==> src/rtl/uart_tx_buffered.sv <==
// rtl/uart_tx_buffered.sv - buffered UART transmitter: FIFO, baud divider and 8N1 framing FSM.
// Optional parity bit after the data bits when UART_TX_PARITY_EN is defined.
module uart_tx_buffered #(
  parameter int DATA_BITS    = 8,
  parameter int CLKS_PER_BIT = 16,
  parameter int FIFO_DEPTH   = 4,
  parameter int PARITY_ODD   = 0
) (
  input  logic                          clk,
  input  logic                          reset_n,
  input  logic [DATA_BITS-1:0]          tx_data,
  input  logic                          tx_valid,
  output logic                          tx_ready,
  output logic                          txd,
  output logic                          tx_busy,
  output logic [$clog2(FIFO_DEPTH):0]   fifo_count
);

  localparam int PW = $clog2(FIFO_DEPTH);
  localparam int CW = PW + 1;
  localparam int BW = $clog2(CLKS_PER_BIT);
  localparam int IW = (DATA_BITS > 1) ? $clog2(DATA_BITS) : 1;

  if (DATA_BITS < 1 || CLKS_PER_BIT < 2 || FIFO_DEPTH < 2 ||
      (FIFO_DEPTH & (FIFO_DEPTH - 1)) != 0 || PARITY_ODD < 0 || PARITY_ODD > 1) begin : g_bad_params
    $error("uart_tx_buffered: illegal parameter combination");
  end

  typedef enum logic [2:0] {
    S_IDLE,
    S_START,
    S_DATA,
`ifdef UART_TX_PARITY_EN
    S_PARITY,
`endif
    S_STOP
  } state_t;

  logic [DATA_BITS-1:0] mem [FIFO_DEPTH];
  logic [PW-1:0]        wr_ptr, rd_ptr;
  logic [CW-1:0]        count_nx;
  state_t               state, state_nx;
  logic [BW-1:0]        baud;
  logic [IW-1:0]        bit_idx;
  logic [DATA_BITS-1:0] shift, shift_nx;
  logic                 push, pop, txd_nx, baud_last, fifo_empty;
`ifdef UART_TX_PARITY_EN
  logic                 par_bit;
`endif

  assign push       = tx_valid && tx_ready;
  assign fifo_empty = (fifo_count == '0);
  assign baud_last  = (baud == BW'(CLKS_PER_BIT - 1));

  always_comb begin
    state_nx = state;
    pop      = 1'b0;
    shift_nx = shift;
    txd_nx   = 1'b1;
    case (state)
      S_IDLE: begin
        if (!fifo_empty) begin
          pop      = 1'b1;
          state_nx = S_START;
        end
      end
      S_START: if (baud_last) state_nx = S_DATA;
      S_DATA: begin
        if (baud_last) begin
          shift_nx = shift >> 1;
          if (bit_idx == IW'(DATA_BITS - 1)) begin
`ifdef UART_TX_PARITY_EN
            state_nx = S_PARITY;
`else
            state_nx = S_STOP;
`endif
          end
        end
      end
`ifdef UART_TX_PARITY_EN
      S_PARITY: if (baud_last) state_nx = S_STOP;
`endif
      S_STOP: begin
        // Chain straight into the next START so queued frames leave no idle bit.
        if (baud_last) begin
          if (!fifo_empty) begin
            pop      = 1'b1;
            state_nx = S_START;
          end else begin
            state_nx = S_IDLE;
          end
        end
      end
      default: state_nx = S_IDLE;
    endcase
    if (pop) shift_nx = mem[rd_ptr];
    case (state_nx)
      S_START:  txd_nx = 1'b0;
      S_DATA:   txd_nx = shift_nx[0];
`ifdef UART_TX_PARITY_EN
      S_PARITY: txd_nx = par_bit;
`endif
      default:  txd_nx = 1'b1;
    endcase
  end

  always_comb begin
    count_nx = fifo_count;
    case ({push, pop})
      2'b10:   count_nx = fifo_count + CW'(1);
      2'b01:   count_nx = fifo_count - CW'(1);
      default: count_nx = fifo_count;
    endcase
  end

  always_ff @(posedge clk) begin
    if (push) mem[wr_ptr] <= tx_data;
  end

  always_ff @(posedge clk or negedge reset_n) begin
    if (!reset_n) begin
      wr_ptr     <= '0;
      rd_ptr     <= '0;
      fifo_count <= '0;
      tx_ready   <= 1'b1;
      state      <= S_IDLE;
      baud       <= '0;
      bit_idx    <= '0;
      shift      <= '0;
      txd        <= 1'b1;
      tx_busy    <= 1'b0;
`ifdef UART_TX_PARITY_EN
      par_bit    <= 1'b0;
`endif
    end else begin
      if (push) wr_ptr <= wr_ptr + PW'(1);
      if (pop)  rd_ptr <= rd_ptr + PW'(1);
      fifo_count <= count_nx;
      tx_ready   <= (count_nx < CW'(FIFO_DEPTH));
      state      <= state_nx;
      shift      <= shift_nx;
      txd        <= txd_nx;
      tx_busy    <= (state_nx != S_IDLE);
      if (state_nx != state || state == S_IDLE || baud_last) baud <= '0;
      else                                                    baud <= baud + BW'(1);
      if (state != S_DATA) bit_idx <= '0;
      else if (baud_last)  bit_idx <= bit_idx + IW'(1);
`ifdef UART_TX_PARITY_EN
      if (pop) par_bit <= (^mem[rd_ptr]) ^ (PARITY_ODD != 0);
`endif
    end
  end

endmodule

==> config.mk <==
export PLATFORM = ihp-sg13g2
export DESIGN_NAME = uart_tx_buffered
export DESIGN_NICKNAME = d
export VERILOG_FILES = /design/src/rtl/uart_tx_buffered.sv
export SDC_FILE = /design/constraint.sdc
export NUM_CORES = 1
export LEC_CHECK = 0
export ABC_AREA = 1
export ABC_CLOCK_PERIOD_IN_PS = 1000
export BUFFER_PORTS_ARGS = -buffer_cell sg13g2_buf_2
export CAP_MARGIN = 30
export CELL_PAD_IN_SITES_DETAIL_PLACEMENT = 1
export CELL_PAD_IN_SITES_GLOBAL_PLACEMENT = 1
export CORE_MARGIN = 22
export CORE_UTILIZATION = 43
export CTS_BUF_LIST = sg13g2_buf_16
export DETAILED_ROUTE_END_ITERATION = 10
export PLACE_DENSITY = 0.74
export SLEW_MARGIN = 20
export SYNTH_ARGS = -nofsm -noshare
export SYNTH_HDL_FRONTEND = slang
export SYNTH_SLANG_ARGS = --single-unit
==> constraint.sdc <==
create_clock -name clk -period 1 [get_ports clk]
set_input_delay 0.15 -clock clk [delete_from_list [all_inputs] [get_ports clk]]
set_output_delay 0.15 -clock clk [all_outputs]
set_load 0.005 [all_outputs]
==> ihp-sg13g2_excerpts/config.mk <==
# Some lines of ihp-sg13g2/config.mk
# A value set with ?= is a default, which the design's own settings replace.
export DONT_USE_CELLS += \
sg13g2_lgcp_1 \
sg13g2_sighold \
sg13g2_slgcp_1 \
sg13g2_dfrbp_2
export MIN_ROUTING_LAYER    ?= Metal2
export MAX_ROUTING_LAYER    ?= Metal5
==> ihp-sg13g2_excerpts/tech.lef <==
# Some lines of ihp-sg13g2/lef/sg13g2_tech.lef
LAYER Metal1
  TYPE ROUTING ;
  DIRECTION HORIZONTAL ;
  PITCH 0.42 ;
  WIDTH 0.16 ;
END Metal1
LAYER Metal2
  TYPE ROUTING ;
  DIRECTION VERTICAL ;
  PITCH 0.48 ;
  WIDTH 0.20 ;
END Metal2
LAYER Metal3
  TYPE ROUTING ;
  DIRECTION HORIZONTAL ;
  PITCH 0.42 ;
  WIDTH 0.20 ;
END Metal3
LAYER Metal4
  TYPE ROUTING ;
  DIRECTION VERTICAL ;
  PITCH 0.48 ;
  WIDTH 0.20 ;
END Metal4
LAYER Metal5
  TYPE ROUTING ;
  DIRECTION HORIZONTAL ;
  PITCH 0.42 ;
  WIDTH 0.20 ;
END Metal5
# Some lines of ihp-sg13g2/lef/sg13g2_stdcell.lef
SITE CoreSite
  CLASS CORE ;
  SIZE 0.48 BY 3.78 ;
END CoreSite
==> ihp-sg13g2_excerpts/setRC.tcl <==
# Some lines of ihp-sg13g2/setRC.tcl
# kohm/um and pF/um, for estimates until the routed wires are extracted.
set_layer_rc -layer Metal2 -resistance 2.53519E-03 -capacitance 1.69121E-04
set_layer_rc -layer Metal3 -resistance 1.54329E-03 -capacitance 1.82832E-04
set_layer_rc -layer Metal4 -resistance 6.31424E-04 -capacitance 1.66454E-04
set_layer_rc -layer Metal5 -resistance 6.84051E-04 -capacitance 8.57431E-05
set_wire_rc -signal -resistance 2.07259E-03 -capacitance 1.73072E-04
set_wire_rc -clock -resistance 2.48603E-03 -capacitance 1.44812E-04
==> ihp-sg13g2_excerpts/cells.lib <==
/* Excerpt of the cell library that the flow read, with its values unchanged. Cells: for some kinds
   of gate, the type with the most total area after synthesis (run 1). It also covers part of the
   worst setup path after layout (run 1). Some of that path's arcs have their delay table, in full.
   Of an arc's conditions, only those that set its delay on the path are kept. Everything else is
   left out. */
/* ihp-sg13g2/lib/sg13g2_stdcell_typ_1p20V_25C.lib */
library (sg13g2_stdcell_typ_1p20V_25C) {
  delay_model : table_lookup;
  capacitive_load_unit (1,pf);
  leakage_power_unit : "1pW";
  time_unit : "1ns";
  voltage_unit : "1V";
  nom_temperature : 25;
  nom_voltage : 1.2;
  operating_conditions (sg13g2_stdcell_typ_1p20V_25C) {
    process : 1;
    temperature : 25;
    voltage : 1.2;
  }
  lu_table_template (TIMING_DELAY_7x7ds1) {
    variable_1 : input_net_transition;
    variable_2 : total_output_net_capacitance;
  }
  cell (sg13g2_a21oi_1) {
    area : 9.072;
    cell_leakage_power : 114.477;
    pin (Y) {
      direction : "output";
      function : "!((A1*A2)+B1)";
      max_capacitance : 0.3;
    }
    pin (A1) {
      direction : "input";
      capacitance : 0.00301392;
    }
    pin (A2) {
      direction : "input";
      capacitance : 0.00304949;
    }
    pin (B1) {
      direction : "input";
      capacitance : 0.00287829;
    }
  }
  cell (sg13g2_buf_8) {
    area : 23.5872;
    pin (X) {
      direction : "output";
      function : "A";
      max_capacitance : 2.4;
      timing () {
        related_pin : "A";
        timing_sense : positive_unate;
        timing_type : combinational;
        cell_fall (TIMING_DELAY_7x7ds1) {
          index_1 ("0.0186, 0.0966, 0.174, 0.3294, 0.6408, 1.263, 2.5074");
          index_2 ("0.001, 0.1872, 0.312, 0.5184, 0.864, 1.44, 2.4");
          values ( \
            "0.0630408, 0.128584, 0.164302, 0.222447, 0.319423, 0.480942, 0.749679", \
            "0.100198, 0.166951, 0.202729, 0.260967, 0.357986, 0.519298, 0.787991", \
            "0.124937, 0.193854, 0.229647, 0.287936, 0.384826, 0.546217, 0.814808", \
            "0.160674, 0.234479, 0.270332, 0.328381, 0.425315, 0.58644, 0.855168", \
            "0.209615, 0.292884, 0.329405, 0.386781, 0.483137, 0.643491, 0.912004", \
            "0.270826, 0.368124, 0.405768, 0.465241, 0.5607, 0.720198, 0.98756", \
            "0.347584, 0.465706, 0.509064, 0.569767, 0.666411, 0.82741, 1.09411" \
          );
        }
      }
    }
    pin (A) {
      direction : "input";
      capacitance : 0.00856578;
    }
  }
  cell (sg13g2_dfrbpq_1) {
    area : 48.9888;
    cell_leakage_power : 510.516;
    pin (Q) {
      direction : "output";
      function : "IQ";
      max_capacitance : 0.3;
    }
    pin (CLK) {
      direction : "input";
      capacitance : 0.00276968;
    }
    pin (D) {
      direction : "input";
      capacitance : 0.00141962;
    }
    pin (RESET_B) {
      direction : "input";
      capacitance : 0.00508666;
    }
    ff (IQ,IQN) {
      clear : "RESET_B'";
      clocked_on : "CLK";
      next_state : "D";
    }
  }
  cell (sg13g2_dfrbpq_2) {
    area : 50.8032;
    pin (Q) {
      direction : "output";
      function : "IQ";
      max_capacitance : 0.6;
      timing () {
        related_pin : "CLK";
        timing_sense : non_unate;
        timing_type : rising_edge;
        cell_fall (TIMING_DELAY_7x7ds1) {
          index_1 ("0.0186, 0.0966, 0.174, 0.3294, 0.6408, 1.263, 2.5074");
          index_2 ("0.001, 0.0468, 0.078, 0.1296, 0.216, 0.36, 0.6");
          values ( \
            "0.166796, 0.229169, 0.264228, 0.321604, 0.417295, 0.576601, 0.841756", \
            "0.204373, 0.266674, 0.301771, 0.359087, 0.454836, 0.614001, 0.879566", \
            "0.229688, 0.291984, 0.327085, 0.384473, 0.480137, 0.639458, 0.904642", \
            "0.266348, 0.328652, 0.363775, 0.42114, 0.516847, 0.676008, 0.941281", \
            "0.317347, 0.379652, 0.414753, 0.472102, 0.567793, 0.727, 0.992259", \
            "0.386113, 0.448498, 0.483598, 0.540978, 0.636648, 0.795895, 1.06114", \
            "0.47277, 0.535037, 0.570129, 0.627507, 0.723248, 0.882508, 1.14765" \
          );
        }
      }
    }
    pin (CLK) {
      direction : "input";
      capacitance : 0.00277906;
    }
    pin (D) {
      direction : "input";
      capacitance : 0.00142328;
    }
    pin (RESET_B) {
      direction : "input";
      capacitance : 0.00513072;
    }
    ff (IQ,IQN) {
      clear : "RESET_B'";
      clocked_on : "CLK";
      next_state : "D";
    }
  }
  cell (sg13g2_inv_1) {
    area : 5.4432;
    cell_leakage_power : 63.0032;
    pin (Y) {
      direction : "output";
      function : "!(A)";
      max_capacitance : 0.3;
    }
    pin (A) {
      direction : "input";
      capacitance : 0.00286745;
    }
  }
  cell (sg13g2_nand2_1) {
    area : 7.2576;
    cell_leakage_power : 81.2456;
    pin (Y) {
      direction : "output";
      function : "!(A*B)";
      max_capacitance : 0.3;
    }
    pin (A) {
      direction : "input";
      capacitance : 0.00288593;
    }
    pin (B) {
      direction : "input";
      capacitance : 0.00297812;
    }
  }
  cell (sg13g2_o21ai_1) {
    area : 9.072;
    cell_leakage_power : 126.64;
    pin (Y) {
      direction : "output";
      function : "!((A1+A2)*B1)";
      max_capacitance : 0.3;
    }
    pin (A1) {
      direction : "input";
      capacitance : 0.00337155;
    }
    pin (A2) {
      direction : "input";
      capacitance : 0.0033406;
    }
    pin (B1) {
      direction : "input";
      capacitance : 0.00320963;
    }
  }
  cell (sg13g2_xnor2_1) {
    area : 14.5152;
    pin (Y) {
      direction : "output";
      function : "!(A^B)";
      max_capacitance : 0.3;
      timing () {
        related_pin : "B";
        timing_sense : positive_unate;
        timing_type : combinational;
        when : "A";
        cell_rise (TIMING_DELAY_7x7ds1) {
          index_1 ("0.0186, 0.0966, 0.174, 0.3294, 0.6408, 1.263, 2.5074");
          index_2 ("0.001, 0.0234, 0.039, 0.0648, 0.108, 0.18, 0.3");
          values ( \
            "0.0680719, 0.134896, 0.177704, 0.248856, 0.36832, 0.567506, 0.899342", \
            "0.100331, 0.168662, 0.211868, 0.283028, 0.402285, 0.601294, 0.933372", \
            "0.121679, 0.190904, 0.234317, 0.305513, 0.424818, 0.623668, 0.955764", \
            "0.151833, 0.223555, 0.266759, 0.337825, 0.457747, 0.656362, 0.988317", \
            "0.193827, 0.272249, 0.315637, 0.386263, 0.505466, 0.704191, 1.03646", \
            "0.248798, 0.339586, 0.384086, 0.45566, 0.573466, 0.77121, 1.1025", \
            "0.320612, 0.432492, 0.480335, 0.552726, 0.672576, 0.87284, 1.20327" \
          );
        }
      }
    }
    pin (A) {
      direction : "input";
      capacitance : 0.00562179;
    }
    pin (B) {
      direction : "input";
      capacitance : 0.00508831;
    }
  }
}
== Cells and area after synthesis (run 1), for the excerpt's cell types ==
{| class="wikitable"
|+ Instances and area
! cell !! number !! area (um2)
|-
| dfrbpq_1 || 59 || 2890.3
|-
| o21ai_1 || 49 || 444.5
|-
| nand2_1 || 56 || 406.4
|-
| inv_1 || 41 || 223.2
|-
| a21oi_1 || 17 || 154.2
|-
| xnor2_1 || 7 || 101.6
|-
| other types (16) || 77 || 738.0
|-
| total || 306 || 4958.3
|}

== Cell delays on the worst setup path of the routed design (run 1) ==
Extracted parasitics: loads include the wires, and delays are computed at the effective capacitance, not at the whole load.

* Path type: reg-to-reg
* Clock arrival at the launching flip-flop: 0.2080 ns

{| class="wikitable"
|+ Arcs
! cell !! pins !! edge in and out !! input wire delay (ns) !! input slew (ns) !! fanout !! load (pF) !! arc delay (ns)
|-
| dfrbpq_2 || CLK->Q || rise->fall || 0.0000 || 0.0221 || 3 || 0.0220 || 0.1969
|-
| buf_8 || A->X || fall->fall || 0.0004 || 0.0463 || 1 || 0.0085 || 0.0789
|-
| nand2_2 || B->Y || fall->rise || 0.0001 || 0.0198 || 2 || 0.0148 || 0.0448
|-
| nand2_2 || A->Y || rise->fall || 0.0002 || 0.0417 || 1 || 0.0099 || 0.0547
|-
| nor2_2 || B->Y || fall->rise || 0.0001 || 0.0439 || 2 || 0.0106 || 0.0689
|-
| nand2_2 || B->Y || rise->fall || 0.0001 || 0.0630 || 5 || 0.0326 || 0.1204
|-
| nor2_2 || B->Y || fall->rise || 0.0008 || 0.1082 || 3 || 0.0167 || 0.1122
|-
| nand2_2 || A->Y || rise->fall || 0.0002 || 0.0962 || 1 || 0.0064 || 0.0629
|-
| nand2_2 || A->Y || fall->rise || 0.0000 || 0.0444 || 2 || 0.0123 || 0.0448
|-
| xnor2_1 || B->Y || rise->rise || 0.0001 || 0.0411 || 1 || 0.0018 || 0.0797
|}

* Data arrival time: 1.0742 ns
* Required time: 1.0857 ns
* Path slack: 0.0114 ns

==> results.sh, run 1 <==
export IMPL_synth_xor_area_share_pct=2.05
export IMPL_slowest_delay_ns=0.20
export IMPL_reg2reg_slack_ns=0.01
export IMPL_critPathKind="reg -> reg"
export IMPL_die_area_um2=22900
export IMPL_cp_depth=9
export IMPL_dp_hpwl_um=6530
export IMPL_cts_buffers=17
export IMPL_power_frac_comb_pct=0.9
export IMPL_clock_path_buffers=2
export IMPL_portBuffers=16
export IMPL_whs_ns=0.163
export IMPL_final_max_slew_viol_count=0
export IMPL_n_antenna_cell=0
export IMPL_crit_arrival_ns=1.07
export IMPL_synth_cells=306
export IMPL_hold_path_class="in -> async"
export IMPL_synthToLayoutAreaGrowth_pct=32.5
export IMPL_hold_viol_final=0
export IMPL_fmax_ghz=1.01
export IMPL_rsz0062_at_grt="yes"
export IMPL_cp_start_kind="register"
export IMPL_via_per_inst=5.47
export IMPL_intPower_uw=5630
export IMPL_drt_iter0_markers=112
export IMPL_power_density_nw_per_um2=996
export IMPL_crit_top_cell="nand2_2"
export IMPL_fin_setup_tns_ns=0
export IMPL_dieHeight_um=151
export IMPL_worst_ep_required_time_ns=1.09
export IMPL_p_seq_share_pct=48.2
export IMPL_ys_seq_area_share_pct=58.3
export IMPL_drc=0
export IMPL_fp_coreArea_um2=11300
export IMPL_worstSetupEndpointType="register"
export IMPL_post_dp_cell_area_um2=5630
export IMPL_period_share_pct=98.9
export IMPL_cap_violations=0
export IMPL_clk_pin_slew_ns=0.02
export IMPL_drtAntennaViolNets=0
export IMPL_drt_first_pass_iters=4
export IMPL_wirelength_um=9270
export IMPL_grt_pass1_wl_um=14900
export IMPL_rr_worst_depth=9
export IMPL_swShare_pct=14.0
export IMPL_fin_skew_ns=0.00370
export IMPL_pin_count=17
export IMPL_clkSinkCount=59
export IMPL_synth_area_per_cell_um2=16.2
export IMPL_start_util_pct=43.8
export IMPL_dr_total_vias=2264
export IMPL_ys_warnings_count=1
export IMPL_r2r_end="tx_ready$_DFF_PN1_"
export IMPL_status="finished, violations left"
export IMPL_reg2reg_from="state[0]$_DFF_PN0_"
export IMPL_num_nets_final=422
export IMPL_grt_pass1_vias=2445
export IMPL_postLayoutCellArea_um2=6570
export IMPL_grt_start_max_net_pins=17
export IMPL_pwr_share_clk_pct=51.0
export IMPL_synth_compound_area_share_pct=14.7
export IMPL_fillCellCount=746
export IMPL_worstMarginPinSlew_ns=0.241
export IMPL_antenna_found_initial=0
export IMPL_path_cells="buf_8 -> nand2_2 -> nand2_2 -> nor2_2 -> nand2_2 -> nor2_2 -> nand2_2 -> nand2_2 -> xnor2_1"
export IMPL_ys_types=22
export IMPL_clkLatencyLatePin_ns=0.21
export IMPL_violations="fanout limit"
export IMPL_setup_viol=0
export IMPL_postCtsHoldBufs=0
export IMPL_ys_ff_latch=59
export IMPL_root_buffer="buf_16"
export IMPL_overflow=0
export IMPL_routedWlPerCell_um=22.4
export IMPL_leakage_uw=0.303
export IMPL_vdd_drop_max_mv=15.0
export IMPL_dieWidth_um=151
export IMPL_power_switching_uw=918
export IMPL_rows=28
export IMPL_synthMuxAreaShare_pct=0
export IMPL_path_max_fanout=5
export IMPL_power_total_uw=6540
export IMPL_cts_htree_levels=4
export IMPL_drv_fanout=1
export IMPL_post_route_util_pct=58.0
export IMPL_synthSimpleGateAreaFrac_pct=17.2
export IMPL_crit_family="simple AND/OR/NAND/NOR gates"
export IMPL_drive_gt1_share_pct=19.1
export IMPL_slew_limit_headroom_pct=90.4
export IMPL_nWellTaps=0
export IMPL_synth_comb_area_leader="simple AND/OR/NAND/NOR gates"
export IMPL_fin_crit_ns=0.989
export IMPL_cts_tree="done"
export IMPL_crit_path_top_delay_cell="dfrbpq_2"
export IMPL_critPathBufInv=1
export IMPL_syn_area_um2=4960
export IMPL_grt_usage_pct=5.78
export IMPL_gp_congestion=0.486
## power groups by stage
stage	sequential (uW)	combinational (uW)	clock, uW
3_5_place_dp	3180	54.7	0
6_report	3150	57.0	3330
2_1_floorplan	3180	21.2	0
3_3_place_gp	3180	53.5	0
5_1_grt	3150	64.6	3480
4_1_cts	3150	55.2	3380
## synth_stat cells
master / n / area [um^2]
nor2b_2: 1 / 12.7
buf_4: 4 / 58.1
nor2_1: 16 / 116
buf_1: 3 / 21.8
nand2_1: 56 / 406
nand3_1: 11 / 99.8
inv_4: 1 / 10.9
a21oi_1: 17 / 154
nand2_2: 9 / 98.0
tiehi: 1 / 7.26
buf_2: 6 / 54.4
nor2b_1: 2 / 18.1
nor3_2: 1 / 16.3
nand2b_1: 3 / 27.2
inv_2: 1 / 7.26
nor3_1: 3 / 27.2
a22oi_1: 12 / 130
o21ai_1: 49 / 445
dfrbpq_1: 59 / 2890
inv_1: 41 / 223
xnor2_1: 7 / 102
nor2_2: 3 / 32.7
## cells in the final DEF, fill, tap and decap left out, types with 3 or more instances in the layout
cell type	count
buf_4	5
o21ai_1	49
buf_16	17
buf_2	24
nor2_1	13
a21oi_1	17
inv_1	44
nand2_1	53
buf_1	32
a22oi_1	12
nor2_2	6
inv_2	3
xnor2_1	7
nand3_1	11
tiehi	32
nand2b_1	3
buf_8	7
dfrbpq_1	58
nand2_2	12
## kinds of logic (layout without fill, tap and decap cells)
kind of cell	after synthesis	count (layout)
and+or+nand+nor	105	105
AOI/OAI and AO/OA	78	78
DFF	59	59
buffers and inverters	56	133
xor gates and xnor gates	7	7
other	1	32
## registers in the layout, indices dropped and copies added, names as in the netlist
register / flops
tx_ready: 1
bit_idx: 3
baud: 4
shift: 8
fifo_count: 3
txd: 1
mem: 32
rd_ptr: 2
wr_ptr: 2
tx_busy: 1
state: 2
## timing repair
item                       CTS  global route
setup buffers                2             5
setup endpoints to repair   10            38
resized for setup            3            17
pin swaps                    3            13
## metal layers
metal | part of all wire (%) | global-route usage [%] | wire (um)
Metal3 | 39 | 7.97 | 3610
Metal5 | 0.097 | 0 | 9
Metal4 | 2.1 | 0.238 | 198
Metal2 | 59 | 15.9 | 5450
## metrics by stage
stage / worst slack (ns) / cells
floorplan: 0.0507 / 337
global placement: 0.00886 / 385
detailed placement: -0.0156 / 385
CTS: 0.000103 / 409
global route: -0.0768 / 414
finish: 0.0114 / 414
## cell type report
cell class	count	area [um^2]	area share [%]
clock inverters	5	27.2	0.414
clock buffers	17	771	11.7
multi-input cells	190	1710	26.1
inverters	43	245	3.73
tie cells	32	232	3.53
flip-flops and latches	59	2890	44.0
repair buffers	68	688	10.5
## worst reg2reg max path, stage by stage, from the launching register on
cell and delay, ns:
dfrbpq_2 0.20, buf_8 0.08, nand2_2 0.04, nand2_2 0.05, nor2_2 0.07, nand2_2 0.12
nor2_2 0.11, nand2_2 0.06, nand2_2 0.04, xnor2_1 0.08
## worst max path at each step
stage          slack [ns]                       to                from
2_1_floorplan        0.05  fifo_count[2]$_DFF_PN0_  state[1]$_DFF_PN0_
6_report             0.01       tx_ready$_DFF_PN1_  state[0]$_DFF_PN0_
4_1_cts            0.0001       tx_ready$_DFF_PN1_  state[0]$_DFF_PN0_
5_1_grt             -0.08            txd$_DFF_PN1_  state[0]$_DFF_PN0_
3_3_place_gp        0.009  fifo_count[2]$_DFF_PN0_  state[0]$_DFF_PN0_
3_5_place_dp        -0.02       tx_ready$_DFF_PN1_  state[0]$_DFF_PN0_
Note: power is estimated with default switching activity, not from simulation.
==> run 2: changes to the inputs <==
Settings changed: ABC_CLOCK_PERIOD_IN_PS 1000 to 950, CORE_UTILIZATION 43 to 48, PLACE_DENSITY 0.74 to 0.78.
Clock period 1 ns to 0.95 ns, I/O delays scaled along.
==> results.sh, run 2 (synthesized netlist as in run 1, its figures left out) <==
export IMPL_final_max_slew_viol_count=0
export IMPL_drt_first_pass_iters=4
export IMPL_pin_count=17
export IMPL_dp_hpwl_um=6610
export IMPL_critPathKind="reg -> reg"
export IMPL_critPathBufInv=1
export IMPL_cap_violations=0
export IMPL_crit_path_top_delay_cell="dfrbpq_2"
export IMPL_num_nets_final=427
export IMPL_path_cells="nand2_2 -> buf_2 -> nor3_2 -> nand3_1 -> nand3_1 -> nand3_1 -> a21oi_1"
export IMPL_largest_reg_flops=32
export IMPL_final_cell_mix="dfrbpq_1 (56), nand2_1 (53), o21ai_1 (49)"
export IMPL_dieWidth_um=146
export IMPL_cts_buffers=17
export IMPL_crit_family="simple AND/OR/NAND/NOR gates"
export IMPL_cp_start_kind="register"
export IMPL_clkLatencyLatePin_ns=0.21
export IMPL_layout_commonest_cell="dfrbpq_1"
export IMPL_clkSinkCount=59
export IMPL_clock_path_buffers=2
export IMPL_power_total_uw=6900
export IMPL_fmax_ghz=0.972
export IMPL_worstMarginPinSlew_ns=0.200
export IMPL_period_share_pct=108
export IMPL_n_antenna_cell=0
export IMPL_antenna_found_initial=0
export IMPL_worst_ep_required_time_ns=1.03
export IMPL_drv_fanout=1
export IMPL_setup_ws_ns=-0.0791
export IMPL_crit_top_cell="nand3_1"
export IMPL_vdd_drop_max_mv=12.7
export IMPL_slowest_delay_ns=0.18
export IMPL_die_area_um2=21200
export IMPL_pre_cts_slack_ns=-0.0915
export IMPL_drtAntennaViolNets=0
export IMPL_grt_pass1_wl_um=15100
export IMPL_post_dp_cell_area_um2=5620
export IMPL_start_util_pct=49.8
export IMPL_wirelength_um=9510
export IMPL_dr_total_vias=2283
export IMPL_power_density_nw_per_um2=1050
export IMPL_nWellTaps=0
export IMPL_slew_limit_headroom_pct=92.0
export IMPL_drc=0
export IMPL_fp_coreArea_um2=9950
export IMPL_grt_usage_pct=6.38
export IMPL_rows=26
export IMPL_grt_pass1_vias=2483
export IMPL_hold_viol_final=0
export IMPL_fin_crit_ns=1.03
export IMPL_status="finished, violations left"
export IMPL_portBuffers=16
export IMPL_via_per_inst=5.45
export IMPL_rsz0062_at_grt="yes"
export IMPL_setup_viol=14
export IMPL_fin_skew_ns=0.00646
export IMPL_metal2_length_um=5630
export IMPL_leakage_uw=0.211
export IMPL_routedWlPerCell_um=22.7
export IMPL_dieHeight_um=146
export IMPL_gp_congestion=0.486
export IMPL_drt_iter0_markers=114
export IMPL_hold_path_class="in -> reg"
export IMPL_fin_setup_tns_ns=-0.405
export IMPL_cts_htree_levels=4
export IMPL_post_route_util_pct=66.1
export IMPL_worstSetupEndpointType="register"
export IMPL_violations="fanout limit, setup timing"
export IMPL_crit_arrival_ns=1.11
export IMPL_metal3_length_um=3740
export IMPL_largest_register="mem"
export IMPL_postLayoutCellArea_um2=6580
export IMPL_cts_tree="done"
export IMPL_synthToLayoutAreaGrowth_pct=32.7
export IMPL_wl_metal4_um=137
export IMPL_root_buffer="buf_16"
export IMPL_clk_pin_slew_ns=0.02
export IMPL_drive_gt1_share_pct=20.3
export IMPL_path_max_fanout=4
export IMPL_grt_start_max_net_pins=17
export IMPL_overflow=0
export IMPL_largestRegisters="mem: 32 flops, shift: 8 flops, baud: 4 flops"
[run 2: layer usage]
metal | GRT usage (%) | part of all wire, %
Metal5 | 0 | 0
Metal4 | 0 | 1.4
Metal3 | 9.26 | 39
Metal2 | 17.2 | 59
[run 2: area by class of cell]
type                       instances  area, um^2
sequential                        59        2900
clock inverter                     5        27.2
timing repair buffer              73         680
inverter                          43         258
multi-input combinational        190        1720
tie                               32         232
clock buffer                      17         771
fill                             650        3370
[run 2: through the flow]
| stage | instances | hold slack, ns |
|---|---|---|
| 2_1_floorplan | 337 | 0.240 |
| 3_3_place_gp | 387 | 0.278 |
| 3_5_place_dp | 387 | 0.282 |
| 4_1_cts | 416 | 0.147 |
| 5_1_grt | 419 | 0.165 |
| 6_report | 419 | 0.163 |
[run 2: what timing repair did]
action / 4_1_cts / 5_1_grt
gates resized for setup: 9 / 19
pin swaps: 7 / 14
setup buffers: 7 / 3
hold buffers: 0 / 0
endpoints found under the setup margin: 26 / 53
[run 2: worst paths after layout]
kind | start | to | slack, ns | cells past startpoint
max in group asynchronous | reset_n | bit_idx[2]$_DFFE_PN0P_ | 0.50 | 2
max | baud[1]$_DFF_PN0_ | txd$_DFF_PN1_ | -0.08 | 7
max reg2reg | baud[1]$_DFF_PN0_ | txd$_DFF_PN1_ | -0.08 | 7
min | tx_data[1] | mem[0][1]$_DFFE_PP_ | 0.16 | 3
min reg2reg | mem[1][6]$_DFFE_PP_ | mem[1][6]$_DFFE_PP_ | 0.29 | 2
min in group asynchronous | reset_n | tx_busy$_DFF_PN0_ | 0.18 | 1
[run 2: power breakdown]
group	internal, uW	total [uW]	switching [uW]
Sequential	3320	3320	0
Combinational	14.8	61.0	46.1
Clock	2590	3520	930
[run 2: worst reg2reg max path, stage delays in order, from the launching register on]
cell and delay (ns):
dfrbpq_2 0.18, nand2_2 0.06, buf_2 0.09, nor3_2 0.16
nand3_1 0.13, nand3_1 0.10, nand3_1 0.09, a21oi_1 0.09
==> run 3: changes to the inputs <==
==> constraint.sdc (replaced) <==
create_clock -name clk -period 0.95 [get_ports clk]
set_input_delay 0.1425 -clock clk [delete_from_list [all_inputs] [get_ports clk]]
set_output_delay 0.1425 -clock clk [all_outputs]
set_load 0.05 [all_outputs]
==> results.sh, run 3 (synthesized netlist as in run 1, its figures left out) <==
export IMPL_drt_first_pass_iters=4
export IMPL_path_max_fanout=5
export IMPL_setup_ws_ns=-0.0615
export IMPL_overflow=0
export IMPL_grt_pass1_wl_um=14800
export IMPL_dieWidth_um=146
export IMPL_grt_usage_pct=6.25
export IMPL_via_per_inst=5.41
export IMPL_clkLatencyLatePin_ns=0.21
export IMPL_fin_crit_ns=1.01
export IMPL_n_antenna_cell=0
export IMPL_crit_arrival_ns=1.10
export IMPL_dr_total_vias=2309
export IMPL_drt_iter0_markers=84
export IMPL_start_util_pct=49.8
export IMPL_fp_coreArea_um2=9950
export IMPL_fin_skew_ns=0.00308
export IMPL_fmax_ghz=0.989
export IMPL_vdd_drop_max_mv=30.4
export IMPL_cp_start_kind="register"
export IMPL_status="finished, violations left"
export IMPL_slowest_delay_ns=0.19
export IMPL_rows=26
export IMPL_dp_hpwl_um=6530
export IMPL_worstMarginPinSlew_ns=0.187
export IMPL_setup_viol=14
export IMPL_drive_gt1_share_pct=24.1
export IMPL_hold_viol_final=0
export IMPL_num_nets_final=425
export IMPL_power_density_nw_per_um2=1040
export IMPL_rr_worst_depth=9
export IMPL_layout_commonest_cell="dfrbpq_1"
export IMPL_antenna_found_initial=0
export IMPL_pin_count=17
export IMPL_largestRegisters="mem: 32 flops, shift: 8 flops, baud: 4 flops"
export IMPL_cts_htree_levels=4
export IMPL_drv_fanout=1
export IMPL_r2r_end="fifo_count[0]$_DFFE_PN0P_"
export IMPL_rsz0062_at_grt="yes"
export IMPL_multi_input_area_um2=1740
export IMPL_clk_pin_slew_ns=0.02
export IMPL_reg2reg_from="baud[0]$_DFF_PN0_"
export IMPL_final_max_slew_viol_count=0
export IMPL_largest_reg_flops=32
export IMPL_clkSinkCount=59
export IMPL_critPathKind="reg -> reg"
export IMPL_final_cell_mix="dfrbpq_1 (52), nand2_1 (50), inv_1 (49), o21ai_1 (49)"
export IMPL_portBuffers=16
export IMPL_slew_limit_headroom_pct=92.5
export IMPL_routedWlPerCell_um=22.3
export IMPL_worst_ep_required_time_ns=1.04
export IMPL_clock_path_buffers=2
export IMPL_pre_cts_slack_ns=-0.101
export IMPL_gp_congestion=0.493
export IMPL_nWellTaps=0
export IMPL_largest_register="mem"
export IMPL_drtAntennaViolNets=0
export IMPL_reg2reg_slack_ns=-0.06
export IMPL_period_share_pct=106
export IMPL_cap_violations=0
export IMPL_violations="fanout limit, setup timing"
export IMPL_post_route_util_pct=67.1
export IMPL_drc=0
export IMPL_grt_start_max_net_pins=17
export IMPL_regArea_um2=2900
export IMPL_synthToLayoutAreaGrowth_pct=34.8
export IMPL_whs_ns=0.158
export IMPL_crit_path_top_delay_cell="dfrbpq_1"
export IMPL_cts_buffers=17
export IMPL_die_area_um2=21200
export IMPL_hold_path_class="in -> async"
export IMPL_wirelength_um=9520
export IMPL_fillCellCount=650
export IMPL_grt_pass1_vias=2406
export IMPL_leakage_uw=0.205
export IMPL_cts_tree="done"
export IMPL_dieHeight_um=146
export IMPL_worstSetupEndpointType="register"
export IMPL_crit_top_cell="nand2_2"
export IMPL_path_cells="nand2_2 -> nor2b_2 -> nand2_2 -> nand2_2 -> nand2_2 -> nor2_2 -> buf_1 -> nor2_2 -> xnor2_1"
export IMPL_root_buffer="buf_16"
-- run 3: worst max-delay path, delay by kind of cell (launching register included) --
family        cells  cell delay [ns]
xor+xnor          1             0.09
simple gates      7             0.51
buf+inv           1             0.09
flops             1             0.19
-- run 3: what timing repair did --
item,CTS,global route
setup buffers,10,11
hold buffers,0,0
endpoints found under the setup margin,26,47
pin swaps,8,13
resized for setup,13,22
gates cloned,0,0
-- run 3: worst max path at each step --
stage	start	slack, ns	end
after floorplan	baud[0]$_DFF_PN0_	0.004	tx_ready$_DFF_PN1_
after global placement	baud[1]$_DFF_PN0_	-0.04	tx_ready$_DFF_PN1_
after detailed placement	baud[1]$_DFF_PN0_	-0.10	shift[1]$_DFFE_PN0P_
after CTS	baud[0]$_DFF_PN0_	-0.05	tx_ready$_DFF_PN1_
after global routing	baud[0]$_DFF_PN0_	-0.12	txd$_DFF_PN1_
final	baud[0]$_DFF_PN0_	-0.06	fifo_count[0]$_DFFE_PN0P_
-- run 3: through the flow --
step / power (uW) / instance area, um^2 / instances / setup TNS [ns]
finish: 6960 / 6680 / 427 / -0.624
global placement: 3400 / 5550 / 375 / -0.137
floorplan: 3370 / 5200 / 337 / 0
detailed placement: 3400 / 5550 / 375 / -1.14
CTS: 7000 / 6520 / 417 / -0.169
global route: 7110 / 6680 / 427 / -1.58
-- run 3: final cells by class --
class,instances,share of cell area (%)
inverters,43,4.02
flip-flops and latches,59,43.4
clock inverters,15,1.22
multi-input cells,190,26.1
clock buffers,17,11.5
tie cells,32,3.48
repair buffers,71,10.2
-- run 3: report_power, final --
part	total (uW)	internal [uW]	switching, uW
registers	3320	3320	0
logic	61.8	15.5	46.3
clock network	3580	2620	959
total	6960	5960	1010
-- run 3: per-layer routing --
metal   wire (um)  track usage, %
Metal4        201          0.0651
Metal2       5570            17.2
Metal5          0               0
Metal3       3760            8.82
